===== config.mk =====
export PLATFORM = ihp-sg13g2
export DESIGN_NAME = timer_cmd_sender
export DESIGN_NICKNAME = d
export VERILOG_FILES = /design/src/rtl/timer_pkg.sv /design/src/rtl/timer_cmd_sender_tx_shift_reg.sv /design/src/rtl/timer_cmd_sender.sv
export SDC_FILE = /design/constraint.sdc
export NUM_CORES = 1
export LEC_CHECK = 0
export CAP_MARGIN = 20
export CORE_MARGIN = 20
export CORE_UTILIZATION = 55
export DETAILED_ROUTE_END_ITERATION = 12
export DONT_BUFFER_PORTS = 1
export GPL_ROUTABILITY_DRIVEN = 0
export PLACE_DENSITY = 0.77
export RECOVER_POWER = 50
export SYNTH_ARGS = -nofsm -noshare
export SYNTH_HDL_FRONTEND = slang
export SYNTH_SLANG_ARGS = --single-unit

===== constraint.sdc =====
create_clock -name clk -period 1.1 [get_ports clk]
set_clock_uncertainty 0.1 [all_clocks]
set_input_delay 0.055 -clock clk [delete_from_list [all_inputs] [get_ports clk]]
set_output_delay 0.055 -clock clk [all_outputs]
set_load 0.02 [all_outputs]

===== src/rtl/timer_pkg.sv =====
// Shared definitions for the programmable-timer command protocol.
// Holds the sender FSM state encoding and the pattern/delay defaults that
// the sender and the timer's receiver must agree on.
package timer_pkg;

  localparam int                     TMR_PAT_W   = 4;
  localparam logic [TMR_PAT_W-1:0]   TMR_PATTERN = 4'b1101;
  localparam int                     TMR_DELAY_W = 4;

  typedef enum logic [2:0] {
    ST_IDLE,
    ST_GAP,
    ST_PAT,
    ST_DLY,
    ST_WAIT_DONE,
    ST_ACK
  } tx_state_e;

  // Width needed to count 0..n-1, never less than one bit.
  function automatic int clog2_min1(input int n);
    return (n <= 2) ? 1 : $clog2(n);
  endfunction

  function automatic int max3(input int a, input int b, input int c);
    int m;
    m = (a > b) ? a : b;
    return (m > c) ? m : c;
  endfunction

endpackage


===== src/rtl/timer_cmd_sender_tx_shift_reg.sv =====
// Parallel-load, MSB-first, left-shifting register.
// Exposes the MSB it will hold after the coming edge so the caller can
// register a serial output aligned with the register contents.
module tx_shift_reg #(
  parameter int W = 4
) (
  input  logic         clk,
  input  logic         reset,
  input  logic         load_i,
  input  logic         shift_i,
  input  logic [W-1:0] load_val_i,
  output logic         msb_next_o
);

  logic [W-1:0] sr_q;
  logic [W-1:0] sr_d;

  // Load has priority over shift; zeros enter from the LSB end.
  always_comb begin
    sr_d = sr_q;
    if (load_i) begin
      sr_d = load_val_i;
    end else if (shift_i) begin
      sr_d = sr_q << 1;
    end
  end

  assign msb_next_o = sr_d[W-1];

  // Register update with synchronous clear.
  always_ff @(posedge clk) begin
    if (reset) begin
      sr_q <= '0;
    end else begin
      sr_q <= sr_d;
    end
  end

endmodule


===== src/rtl/timer_cmd_sender.sv =====
// Host-side serialiser for the timer command protocol: guard zeros, start
// pattern, delay bits MSB-first, then waits for done and answers with ack.
// data/ack/timeout are registered; the bit shown on data always matches state_q.
module timer_cmd_sender
  import timer_pkg::*;
#(
  parameter int                 DELAY_W  = TMR_DELAY_W,
  parameter int                 PAT_W    = TMR_PAT_W,
  parameter logic [PAT_W-1:0]   PATTERN  = TMR_PATTERN,
  parameter int                 GAP_BITS = 2,
  parameter int                 TIMEOUT  = 20000
) (
  input  logic               clk,
  input  logic               reset,
  input  logic               cmd_valid,
  output logic               cmd_ready,
  input  logic [DELAY_W-1:0] cmd_delay,
  output logic               data,
  input  logic               done,
  output logic               ack,
  output logic               busy,
  output logic               timeout
);

  localparam int SR_W  = (PAT_W > DELAY_W) ? PAT_W : DELAY_W;
  localparam int CNT_W = clog2_min1(max3(GAP_BITS, PAT_W, DELAY_W));
  localparam int TMO_W = clog2_min1(TIMEOUT);

  // Both fields are left-aligned so the shifter's MSB is always the next bit.
  localparam logic [SR_W-1:0] PAT_ALIGNED = SR_W'(PATTERN) << (SR_W - PAT_W);

  localparam logic [CNT_W-1:0] GAP_LAST = CNT_W'(GAP_BITS - 1);
  localparam logic [CNT_W-1:0] PAT_LAST = CNT_W'(PAT_W - 1);
  localparam logic [CNT_W-1:0] DLY_LAST = CNT_W'(DELAY_W - 1);
  localparam logic [TMO_W-1:0] TMO_LAST = TMO_W'(TIMEOUT - 1);

  tx_state_e          state_q, state_d;
  logic [CNT_W-1:0]   cnt_q, cnt_d;
  logic [TMO_W-1:0]   tmo_q, tmo_d;
  logic [DELAY_W-1:0] dly_q;
  logic               data_q, data_d;
  logic               ack_q, ack_d;
  logic               timeout_q, timeout_d;

  logic               accept;
  logic               sr_load, sr_shift, sr_msb_next;
  logic [SR_W-1:0]    sr_load_val;

  assign accept = (state_q == ST_IDLE) && cmd_valid;

  tx_shift_reg #(.W(SR_W)) u_shift (
    .clk        (clk),
    .reset      (reset),
    .load_i     (sr_load),
    .shift_i    (sr_shift),
    .load_val_i (sr_load_val),
    .msb_next_o (sr_msb_next)
  );

  // State, counters, latched delay and registered outputs.
  always_ff @(posedge clk) begin
    if (reset) begin
      state_q   <= ST_IDLE;
      cnt_q     <= '0;
      tmo_q     <= '0;
      dly_q     <= '0;
      data_q    <= 1'b0;
      ack_q     <= 1'b0;
      timeout_q <= 1'b0;
    end else begin
      state_q   <= state_d;
      cnt_q     <= cnt_d;
      tmo_q     <= tmo_d;
      if (accept) begin
        dly_q <= cmd_delay;
      end
      data_q    <= data_d;
      ack_q     <= ack_d;
      timeout_q <= timeout_d;
    end
  end

  // Next state: bit counter runs per serial phase, timeout counter only in WAIT_DONE.
  always_comb begin
    state_d = state_q;
    cnt_d   = cnt_q;
    tmo_d   = '0;
    case (state_q)
      ST_IDLE: begin
        cnt_d = '0;
        if (accept) begin
          state_d = (GAP_BITS > 0) ? ST_GAP : ST_PAT;
        end
      end
      ST_GAP: begin
        if (cnt_q == GAP_LAST) begin
          state_d = ST_PAT;
          cnt_d   = '0;
        end else begin
          cnt_d = cnt_q + CNT_W'(1);
        end
      end
      ST_PAT: begin
        if (cnt_q == PAT_LAST) begin
          state_d = ST_DLY;
          cnt_d   = '0;
        end else begin
          cnt_d = cnt_q + CNT_W'(1);
        end
      end
      ST_DLY: begin
        if (cnt_q == DLY_LAST) begin
          state_d = ST_WAIT_DONE;
          cnt_d   = '0;
        end else begin
          cnt_d = cnt_q + CNT_W'(1);
        end
      end
      ST_WAIT_DONE: begin
        // done wins over a same-cycle expiry.
        if (done) begin
          state_d = ST_ACK;
        end else if (tmo_q == TMO_LAST) begin
          state_d = ST_IDLE;
        end else begin
          tmo_d = tmo_q + TMO_W'(1);
        end
      end
      ST_ACK:  state_d = ST_IDLE;
      default: state_d = ST_IDLE;
    endcase
  end

  // Outputs: registered values are derived from the state being entered.
  always_comb begin
    sr_load     = (state_d == ST_PAT && state_q != ST_PAT) ||
                  (state_d == ST_DLY && state_q != ST_DLY);
    sr_shift    = (state_d == ST_PAT && state_q == ST_PAT) ||
                  (state_d == ST_DLY && state_q == ST_DLY);
    sr_load_val = (state_d == ST_PAT) ? PAT_ALIGNED
                                      : (SR_W'(dly_q) << (SR_W - DELAY_W));
    data_d      = (state_d == ST_PAT || state_d == ST_DLY) ? sr_msb_next : 1'b0;
    ack_d       = (state_d == ST_ACK);
    timeout_d   = (state_q == ST_WAIT_DONE) && (state_d == ST_IDLE);
    busy        = (state_q != ST_IDLE);
    cmd_ready   = (state_q == ST_IDLE);
  end

  assign data    = data_q;
  assign ack     = ack_q;
  assign timeout = timeout_q;

endmodule

==> impl_metrics.py, run 1 <==
metrics = {
    "global_route": {
        "grt_pass1_wl_mm": 7.27,
        "grt_pass1_vias": 1292,
        "grt_max_degree": 16,
        "grt_overflow": 0,
        "grt_usage": 0.0544,
        "antenna_found_initial": 0,
    },
    "synthesis": {
        "synth_area_leader_cell": "dfrbpq_1",
        "ys_seq_elements": 31,
        "synth_area_per_cell_um2": 16.9,
        "yosys_warnings": 1,
        "seq_area_frac_synth": 0.550,
        "synth_area_um2": 2760,
        "synthTopCellsByArea": "dfrbpq_1 (55%), nor2_1 (6.0%), a21oi_1 (5.3%)",
        "synth.distinct_cells": 28,
        "synth.top_cell.area_share": 0.550,
        "synthCells": 163,
    },
    "placement": {
        "place_inst": 214,
        "dp_hpwl_mm": 3.22,
        "port_buffers": 0,
        "place_ws_ns": -0.115,
        "dpl_cell_area_um2": 3170,
    },
    "routing": {
        "via_per_inst": 5.45,
        "drc": 0,
        "ant_nets": 0,
        "drtPass1Iterations": 4,
        "wl_metal4_um": 144,
        "wl_metal2_mm": 2.56,
        "routed_wl_mm": 4.66,
        "route.metal3.wl_mm": 1.96,
        "first_iter_violations": 65,
        "via_count": 1329,
        "routedWlPerCell_um": 19.1,
    },
    "die": {
        "coreArea_um2": 4800,
        "ios": 13,
        "rows": 18,
        "nWellTaps": 0,
        "die_height_um": 111,
        "start_util": 0.575,
        "die_w_um": 111,
        "dieArea_um2": 12300,
    },
    "timing": {
        "rsz0062_at_grt": "yes",
        "drv_fanout": 0,
        "fin_crit_sh": 1.04,
        "fin_crit_ns": 1.14,
        "max_freq_mhz": 874,
        "worst_pin_slew_ns": 0.193,
        "setup_viol": 14,
        "slew_viol_final": 0,
        "whs_ns": 0.0624,
        "worst_slack_ns": -0.0437,
        "slew_headroom": 0.923,
        "hold_violations": 0,
    },
    "outcome": {
        "status": "finished, violations left",
        "violations": "negative setup slack",
    },
    "min_path": {
        "hold_path.class": "in -> reg",
    },
    "clocking": {
        "clock_sinks": 31,
        "clk_latency_ns": 0.22,
        "cts_tree": "built",
        "clkTransAtPathRegs_ns": 0.04,
        "cts_buffer_depth": 2,
        "h-tree-depth": 3,
        "clockRootBuffer": "buf_4",
        "cts_buffers": 9,
    },
    "finish": {
        "final_cells": 244,
        "layout.nets": 248,
        "stdcell_area_um2": 3580,
        "antenna_cells": 0,
        "area_growth_pct": 29.8,
        "drive_gt1_frac": 0.168,
    },
    "pwr": {
        "max-vdd-ir-drop_v": 0.00447,
        "p_total_mw": 2.31,
        "p_per_area_nw_per_um2": 643,
        "p_leak_nw": 96.1,
    },
    "run": {
        "max_cap_viol_count": 0,
    },
    "setup_path": {
        "crit_required_ns": 1.10,
        "critPathArrivalTime_ns": 1.14,
        "critPathMaxFanout": 3,
        "worstSetupPathType": "reg -> reg",
        "startpoint_type": "register",
        "end_kind": "register",
    },
}
Yosys cell counts:
master	count
nor4_1	1
and4_1	1
nor3_1	5
mux2_1	1
nor2_2	1
nand2_1	18
a221oi_1	1
inv_1	9
a22oi_1	2
dfrbpq_1	31
nand2b_1	3
nor2_1	23
a21oi_1	16
buf_1	2
nor2b_1	2
xnor2_1	3
or3_1	3
nor3_2	1
and3_1	1
nand3_1	8
tiehi	1
buf_2	1
o21ai_1	9
buf_8	1
nand2b_2	1
nand3b_1	2
nand4_1	6
xor2_1	10
layout by cell type (no fill, tap or decap), drive strengths merged, types with 3 or more instances in the layout:
cell         synthesis  layout
a21oi               16      16
buf                  4      47
dfrbpq              31      31
dlygate4sd3          0       7
inv                  9      10
nand2               18      18
nand2b               4       4
nand3                8       8
nand4                6       6
nor2                24      24
nor3                 6       6
o21ai                9       9
or3                  3       3
tiehi                1      31
xnor2                3       3
xor2                10      10
worst max-delay path, cell delays in order (launching register included):
cell and delay, ns:
dfrbpq_2 0.19, nand4_1 0.16, nor2_2 0.14, nand4_1 0.19, or3_1 0.18, a21oi_1 0.07
path summary, 6_finish.rpt:
kind	start	depth (start not counted)	endpoint	slack, ns
worst max-delay path	tmo_q[2]$_SDFF_PP0_	5	tmo_q[14]$_SDFF_PP0_	-0.04
worst min-delay path	done	5	state_q[0]$_SDFF_PP0_	0.06
worst min register to register	dly_q[0]$_SDFFE_PP0P_	2	dly_q[0]$_SDFFE_PP0P_	0.20
worst max register to register	tmo_q[2]$_SDFF_PP0_	5	tmo_q[14]$_SDFF_PP0_	-0.04
repair_timing:
| action | in CTS | in global routing |
|---|---|---|
| hold buffers | 7 | 0 |
| setup buffers | 2 | 4 |
| hold endpoints to repair | 18 | 0 |
| endpoints found under the setup margin | 16 | 25 |
| gates cloned | 0 | 0 |
| pin swaps | 8 | 4 |
| resized for setup | 10 | 10 |
kinds of logic (layout without fill, tap and decap cells):
kind of cell	Yosys count	count (layout)	share of synthesized area
flops	31	31	0.550
xor+xnor	13	13	0.0683
buf+inv	13	64	0.0348
other cells	1	31	0.00263
compound gates	28	28	0.0952
mux	1	1	0.00657
simple gates	76	76	0.242
where the power goes:
part           switching [mW]  internal [mW]
Clock                   0.269          0.352
Sequential             0.0111           1.55
Combinational          0.0726         0.0499
Total                   0.353           1.95
registers in the layout (all words and copies together) (netlist names):
register,flops
ack,1
cnt_q,2
data,1
dly_q,4
state_q,3
timeout,1
tmo_q,15
u_shift.sr_q,4
final cells by class:
class | instances | area [µm²]
fill | 207 | 1220
inverter | 9 | 50.8
tie | 31 | 225
clock buffer | 14 | 167
clock inverter | 1 | 5.44
timing repair buffer | 40 | 408
sequential | 31 | 1530
multi-input combinational | 118 | 1200
per-layer routing:
layer,track usage,part of all wire,vias up
Metal1,-,-,704
Metal2,0.147,0.55,595
Metal3,0.0798,0.42,30
Metal4,0,0.031,0
Metal5,0,0,-
per-stage QoR:
step / utilization / TNS, ns
floorplan: - / -0.719
global placement: 0.660 / -0.294
detailed placement: 0.660 / -0.615
CTS: 0.733 / -0.683
global route: 0.746 / -1.91
finish: 0.746 / -0.295
Note: power is estimated with default switching activity, not from simulation.
==> run 2: changes to the inputs <==
==> constraint.sdc (replaced) <==
create_clock -name clk -period 1 [get_ports clk]
set_clock_uncertainty 0.1 [all_clocks]
set_input_delay 0.05 -clock clk [delete_from_list [all_inputs] [get_ports clk]]
set_output_delay 0.05 -clock clk [all_outputs]
set_load 0.02 [all_outputs]
==> run 2 against run 1 <==
The flow finishes with violations (negative hold slack, max-fanout violations, negative setup slack). Flip-flop and latch count stayed put. Clock power is 16% higher. Critical path depth is 1 higher. Global-route usage is 0.26 points higher. Largest power group unchanged.
==> impl_metrics.py, run 2 (synthesis results as in run 1) <==
metrics = {
    "outcome": {
        "status": "finished, violations left",
        "violations": "negative hold slack, max-fanout violations, negative setup slack",
    },
    "finish": {
        "largest_register_ff_count": 15,
        "top_regs": "tmo_q x15, dly_q x4, u_shift.sr_q x4",
        "drive_gt1_frac": 0.216,
        "final_common_cell": "buf_1",
        "layout.nets": 272,
        "layout.area.seq_um2": 1530,
        "final_cells": 269,
        "top_register": "tmo_q",
        "stdcell_area_um2": 3890,
        "area_growth_pct": 40.9,
        "antenna_cells": 0,
        "multiInputGateArea_um2": 1220,
        "fillCellCount": 174,
        "final_cell_mix": "buf_1 (47), tiehi (31), dfrbpq_1 (23)",
    },
    "routing": {
        "wl_metal4_um": 325,
        "route.metal3.wl_mm": 2.16,
        "routed_wl_mm": 5.55,
        "drc": 0,
        "routedWlPerCell_um": 20.6,
        "via_per_inst": 5.46,
        "first_iter_violations": 148,
        "drtPass1Iterations": 4,
        "ant_nets": 0,
        "via_count": 1470,
        "wl_metal2_mm": 3.06,
    },
    "timing": {
        "drv_fanout": 1,
        "whs_ns": -0.00299,
        "hold_violations": 1,
        "setup_viol": 26,
        "rsz0062_at_grt": "yes",
        "fin_crit_ns": 1.21,
        "slew_viol_final": 0,
        "slew_headroom": 0.883,
        "worst_pin_slew_ns": 0.293,
        "worst_slack_ns": -0.206,
        "max_freq_mhz": 829,
        "fin_crit_sh": 1.21,
    },
    "global_route": {
        "grt_use_metal2": 0.149,
        "antenna_found_initial": 0,
        "grt_util_metal4": 0,
        "top_usage_layer": "Metal2",
        "grt_overflow": 0,
        "grt_usage": 0.0570,
        "grt_max_degree": 16,
        "grt_pass1_vias": 1339,
        "grt_pass1_wl_mm": 7.70,
        "use_metal3": 0.0874,
    },
    "setup_path": {
        "worstSetupPathType": "reg -> reg",
        "critPathMaxFanout": 3,
        "r2r_slack_ns": -0.21,
        "cp_common_cell": "nand4_1",
        "end_kind": "register",
        "path_cells": "nand4_1 > nor2_2 > nand4_1 > buf_1 > or3_1 > a21oi_1",
        "cp_top_family": "simple AND/OR/NAND/NOR gates",
        "startpoint_type": "register",
        "crit_slowest_cell": "dfrbpq_2",
        "path_buf_inv": 1,
        "critPathArrivalTime_ns": 1.21,
        "crit_required_ns": 1.00,
        "crit_path_max_incr_delay_ns": 0.19,
    },
    "clocking": {
        "cts_tree": "built",
        "cts_buffers": 9,
        "clockRootBuffer": "buf_4",
        "clk_latency_ns": 0.22,
        "clock_sinks": 31,
        "clkTransAtPathRegs_ns": 0.04,
        "cts_buffer_depth": 2,
        "h-tree-depth": 3,
    },
    "die": {
        "start_util": 0.575,
        "rows": 18,
        "die_w_um": 111,
        "dieArea_um2": 12300,
        "nWellTaps": 0,
        "ios": 13,
        "die_height_um": 111,
        "coreArea_um2": 4800,
    },
    "min_path": {
        "hold_path.class": "in -> reg",
    },
    "placement": {
        "place_inst": 232,
        "dpl_cell_area_um2": 3290,
        "dp_hpwl_mm": 3.30,
        "place_ws_ns": -0.175,
        "port_buffers": 0,
    },
    "run": {
        "max_cap_viol_count": 0,
    },
    "pwr": {
        "p_per_area_nw_per_um2": 673,
        "p_leak_nw": 87.2,
        "p_total_mw": 2.62,
        "max-vdd-ir-drop_v": 0.0192,
    },
}
==> run 2: cell types whose count changed in the layout (fill, tap and decap cells not counted), moves of 2 or more <==
| cell | change |
|---|---|
| nand2_1 | -2 |
| a21oi_1 | -2 |
| buf_8 | +5 |
| buf_1 | +15 |
| buf_2 | +4 |
| a21oi_2 | +2 |
| nand2_2 | +2 |
==> run 2: metal layers <==
metal,vias up,share of wire
Metal1,754,-
Metal2,649,0.55
Metal3,67,0.39
Metal4,0,0.059
Metal5,-,0
==> run 2: per-stage QoR <==
stage / util / hold WS [ns] / setup TNS (ns)
floorplan: - / 0.00272 / -2.08
global placement: 0.686 / 0.0115 / -1.20
detailed placement: 0.686 / 0.0137 / -1.61
CTS: 0.760 / -0.217 / -1.73
global route: 0.810 / -0.00697 / -4.36
finish: 0.810 / -0.00299 / -2.47
==> run 2: repair_timing <==
item | 4_1_cts | 5_1_grt
hold endpoints to repair | 18 | 15
setup endpoints to repair | 25 | 28
pin swaps | 15 | 16
setup buffers | 8 | 6
gates resized for setup | 25 | 16
==> run 2: final cells by class <==
cell class | count | share of cell area
sequential | 31 | 0.394
multi-input combinational | 118 | 0.313
timing repair buffer | 64 | 0.174
tie | 31 | 0.0578
clock buffer | 15 | 0.0448
inverter | 9 | 0.0145
clock inverter | 1 | 0.00140
==> run 2: worst reg2reg max path: stages (launching register included) <==
cell and delay [ns]:
dfrbpq_2 0.19, nand4_1 0.15, nor2_2 0.15, nand4_1 0.19, buf_1 0.12, or3_1 0.13, a21oi_1 0.07
==> run 2: path summary, 6_finish.rpt <==
path / startpoint / to / cells past startpoint
max reg2reg: tmo_q[3]$_SDFF_PP0_ / tmo_q[14]$_SDFF_PP0_ / 6
max: tmo_q[3]$_SDFF_PP0_ / tmo_q[14]$_SDFF_PP0_ / 6
min: reset / tmo_q[4]$_SDFF_PP0_ / 3
min reg2reg: dly_q[0]$_SDFFE_PP0P_ / dly_q[0]$_SDFFE_PP0P_ / 2
==> run 2: power breakdown <==
group | internal, mW | switching, mW | total [mW]
sequential | 1.71 | 0.0131 | 1.72
clock | 0.399 | 0.319 | 0.718
combinational | 0.0862 | 0.0950 | 0.181
total | 2.19 | 0.427 | 2.62
==> run 3: changes to the inputs <==
--- a/config.mk
+++ b/config.mk
@@ -11,8 +11,9 @@
 export DETAILED_ROUTE_END_ITERATION = 12
 export DONT_BUFFER_PORTS = 1
 export GPL_ROUTABILITY_DRIVEN = 0
-export PLACE_DENSITY = 0.77
+export PLACE_DENSITY = 0.76
 export RECOVER_POWER = 50
 export SYNTH_ARGS = -nofsm -noshare
 export SYNTH_HDL_FRONTEND = slang
+export SYNTH_HIERARCHICAL = 1
 export SYNTH_SLANG_ARGS = --single-unit
==> run 3 against run 2 <==
The run ends with negative setup slack unresolved. Core utilization up 0.90 points. Worst setup slack better by 0.11 ns. Global-route usage grew 0.62 points. Final cell count rose by 1.5%.
==> impl_metrics.py, run 3 <==
metrics = {
    "outcome": {
        "status": "finished, violations left",
        "violations": "negative setup slack",
    },
    "pwr": {
        "p_per_area_nw_per_um2": 662,
        "max-vdd-ir-drop_v": 0.00639,
        "p_leak_nw": 88.1,
    },
    "setup_path": {
        "crit_required_ns": 0.98,
        "startpoint_type": "register",
        "worstSetupPathType": "reg -> reg",
        "critPathMaxFanout": 8,
        "end_kind": "register",
        "r2r_start": "tmo_q[1]$_SDFF_PP0_",
        "r2r_slack_ns": -0.10,
        "worstReg2RegEnd": "tmo_q[11]$_SDFF_PP0_",
        "worstRegToRegCells": 6,
        "critPathArrivalTime_ns": 1.08,
    },
    "clocking": {
        "clock_sinks": 31,
        "cts_tree": "built",
        "cts_buffer_depth": 2,
        "clockRootBuffer": "buf_4",
        "clk_latency_ns": 0.21,
        "cts_buffers": 9,
        "clkTransAtPathRegs_ns": 0.04,
        "h-tree-depth": 3,
    },
    "timing": {
        "slew_headroom": 0.927,
        "worst_slack_ns": -0.101,
        "tns_ns": -1.24,
        "max_freq_mhz": 909,
        "hold_violations": 0,
        "setup_viol": 25,
        "slew_viol_final": 0,
        "fin_crit_sh": 1.10,
        "worst_pin_slew_ns": 0.183,
        "drv_fanout": 0,
        "fin_crit_ns": 1.10,
        "rsz0062_at_grt": "yes",
    },
    "global_route": {
        "antenna_found_initial": 0,
        "use_metal3": 0.0902,
        "top_usage_layer": "Metal2",
        "grt_use_metal2": 0.169,
        "grt_overflow": 0,
        "grt_util_metal4": 0.00374,
        "grt_max_degree": 14,
        "grt_pass1_wl_mm": 8.94,
        "grt_pass1_vias": 1524,
        "grt_usage": 0.0632,
    },
    "finish": {
        "final_common_cell": "buf_1",
        "area_growth_pct": 35.1,
        "stdcell_area_um2": 4120,
        "final_cell_mix": "buf_1 (46), tiehi (31), dfrbpq_1 (25)",
        "top_register": "tmo_q",
        "antenna_cells": 0,
        "largest_register_ff_count": 15,
        "layout.nets": 276,
        "top_regs": "tmo_q x15, dly_q x4, u_shift/sr_q x4",
        "drive_gt1_frac": 0.234,
    },
    "synthesis": {
        "yosysMostFrequentCell": "dfrbpq_1",
        "synth_area_um2": 3050,
        "synth_area_leader_cell": "dfrbpq_1",
        "synth-compound-area-share": 0.0500,
        "synth-simple-area-share": 0.290,
        "synthFlopType": "dfrbpq_1",
        "seq_area_frac_synth": 0.498,
        "synth_comb_area_leader": "simple AND/OR/NAND/NOR gates",
        "synthTopCellsByArea": "dfrbpq_1 (50%), xor2_1 (4.8%), nor3_2 (4.3%)",
        "yosys_warnings": 4,
        "ys_seq_elements": 31,
        "synth_mux_area_frac": 0.0297,
        "synth.distinct_cells": 31,
        "synthCells": 173,
        "synth_area_per_cell_um2": 17.6,
        "ys_top_cells_by_count": "dfrbpq_1 (31), nand2_1 (11), nand3_1 (11)",
        "synth.top_cell.area_share": 0.498,
        "yosys.area_share.xor_xnor": 0.0714,
    },
    "routing": {
        "drtPass1Iterations": 4,
        "routedWlPerCell_um": 19.9,
        "drc": 0,
        "via_per_inst": 5.53,
        "wl_metal2_mm": 3.01,
        "routed_wl_mm": 5.44,
        "wl_metal4_um": 286,
        "via_count": 1509,
        "ant_nets": 0,
        "first_iter_violations": 104,
        "route.metal3.wl_mm": 2.14,
    },
    "die": {
        "ios": 13,
        "dieArea_um2": 13100,
        "coreArea_um2": 5030,
        "die_w_um": 114,
        "start_util": 0.606,
        "die_height_um": 114,
        "nWellTaps": 0,
        "rows": 18,
    },
    "min_path": {
        "min_to": "timeout$_SDFF_PP0_",
        "whs_path_depth": 4,
        "hold_path.class": "in -> reg",
        "worstHoldStart": "reset",
    },
    "placement": {
        "dpl_cell_area_um2": 3560,
        "dp_hpwl_mm": 3.88,
        "port_buffers": 0,
    },
    "run": {
        "max_cap_viol_count": 0,
    },
}
==> run 3: changes by cell type after synthesis, sizes merged, moves of 5 or more <==
cell	before	now
nor2	24	9
buf	4	10
nand2	18	12
and2	0	5
nor3	6	17
a21oi	16	8
nor2b	2	7
==> run 3: through the flow <==
step                total power, mW  cells  setup WS [ns]  utilization  hold WS (ns)
floorplan                      1.89    202        -0.0302            -       0.00278
global placement               1.94    238        -0.0501        0.707       0.00839
detailed placement             1.95    238         -0.111        0.707        0.0103
CTS                            2.71    269         -0.128        0.801        0.0572
global route                   2.83    273         -0.151        0.819        0.0164
finish                         2.73    273         -0.101        0.819        0.0109
==> run 3: layer usage <==
layer | vias up | part of all wire
Metal2 | 666 | 0.55
Metal3 | 59 | 0.39
Metal5 | - | 0
Metal4 | 0 | 0.053
Metal1 | 784 | -
==> run 3: cells by family (layout without fill, tap and decap cells) <==
group,Yosys count,after routing
and+or+nand+nor,88,88
buffers and inverters,16,87
xor gates and xnor gates,15,15
DFF,31,31
muxes,5,5
AOI/OAI and AO/OA,16,16
other,2,31
==> run 3: worst max-delay path by stage <==
stage,slack (ns),endpoint,from
floorplan,-0.03,dly_q[0]$_SDFFE_PP0P_,state_q[1]$_SDFF_PP0_
global placement,-0.05,tmo_q[10]$_SDFF_PP0_,tmo_q[3]$_SDFF_PP0_
detailed placement,-0.11,tmo_q[12]$_SDFF_PP0_,tmo_q[3]$_SDFF_PP0_
CTS,-0.13,tmo_q[12]$_SDFF_PP0_,tmo_q[3]$_SDFF_PP0_
global route,-0.15,tmo_q[11]$_SDFF_PP0_,tmo_q[1]$_SDFF_PP0_
finish,-0.10,tmo_q[11]$_SDFF_PP0_,tmo_q[1]$_SDFF_PP0_
==> run 3: area by class of cell <==
| cell class | instances | area, µm² |
|---|---|---|
| fill | 176 | 909 |
| sequential | 31 | 1530 |
| tie | 31 | 225 |
| inverter | 6 | 38.1 |
| clock buffer | 15 | 174 |
| timing repair buffer | 65 | 691 |
| multi-input combinational | 124 | 1460 |
| clock inverter | 1 | 5.44 |
==> run 3: report_power, final <==
part           total, mW  switching [mW]  internal [mW]
clock              0.695           0.296          0.399
sequential          1.74          0.0173           1.72
combinational      0.295           0.144          0.151
total               2.73           0.458           2.27
==> run 3: timing repair <==
item,CTS,global route
hold buffers,8,0
gates resized for setup,20,11
setup endpoints to repair,28,32
hold endpoints to repair,15,0
pin swaps,22,12
setup buffers,7,4
==> run 3: critical path, cell delays in order (launching register included) <==
cell      delay [ns]
dfrbpq_1        0.18
and4_1          0.17
buf_2           0.09
buf_8           0.08
nand4_1         0.13
xor2_1          0.14
nor3_2          0.07
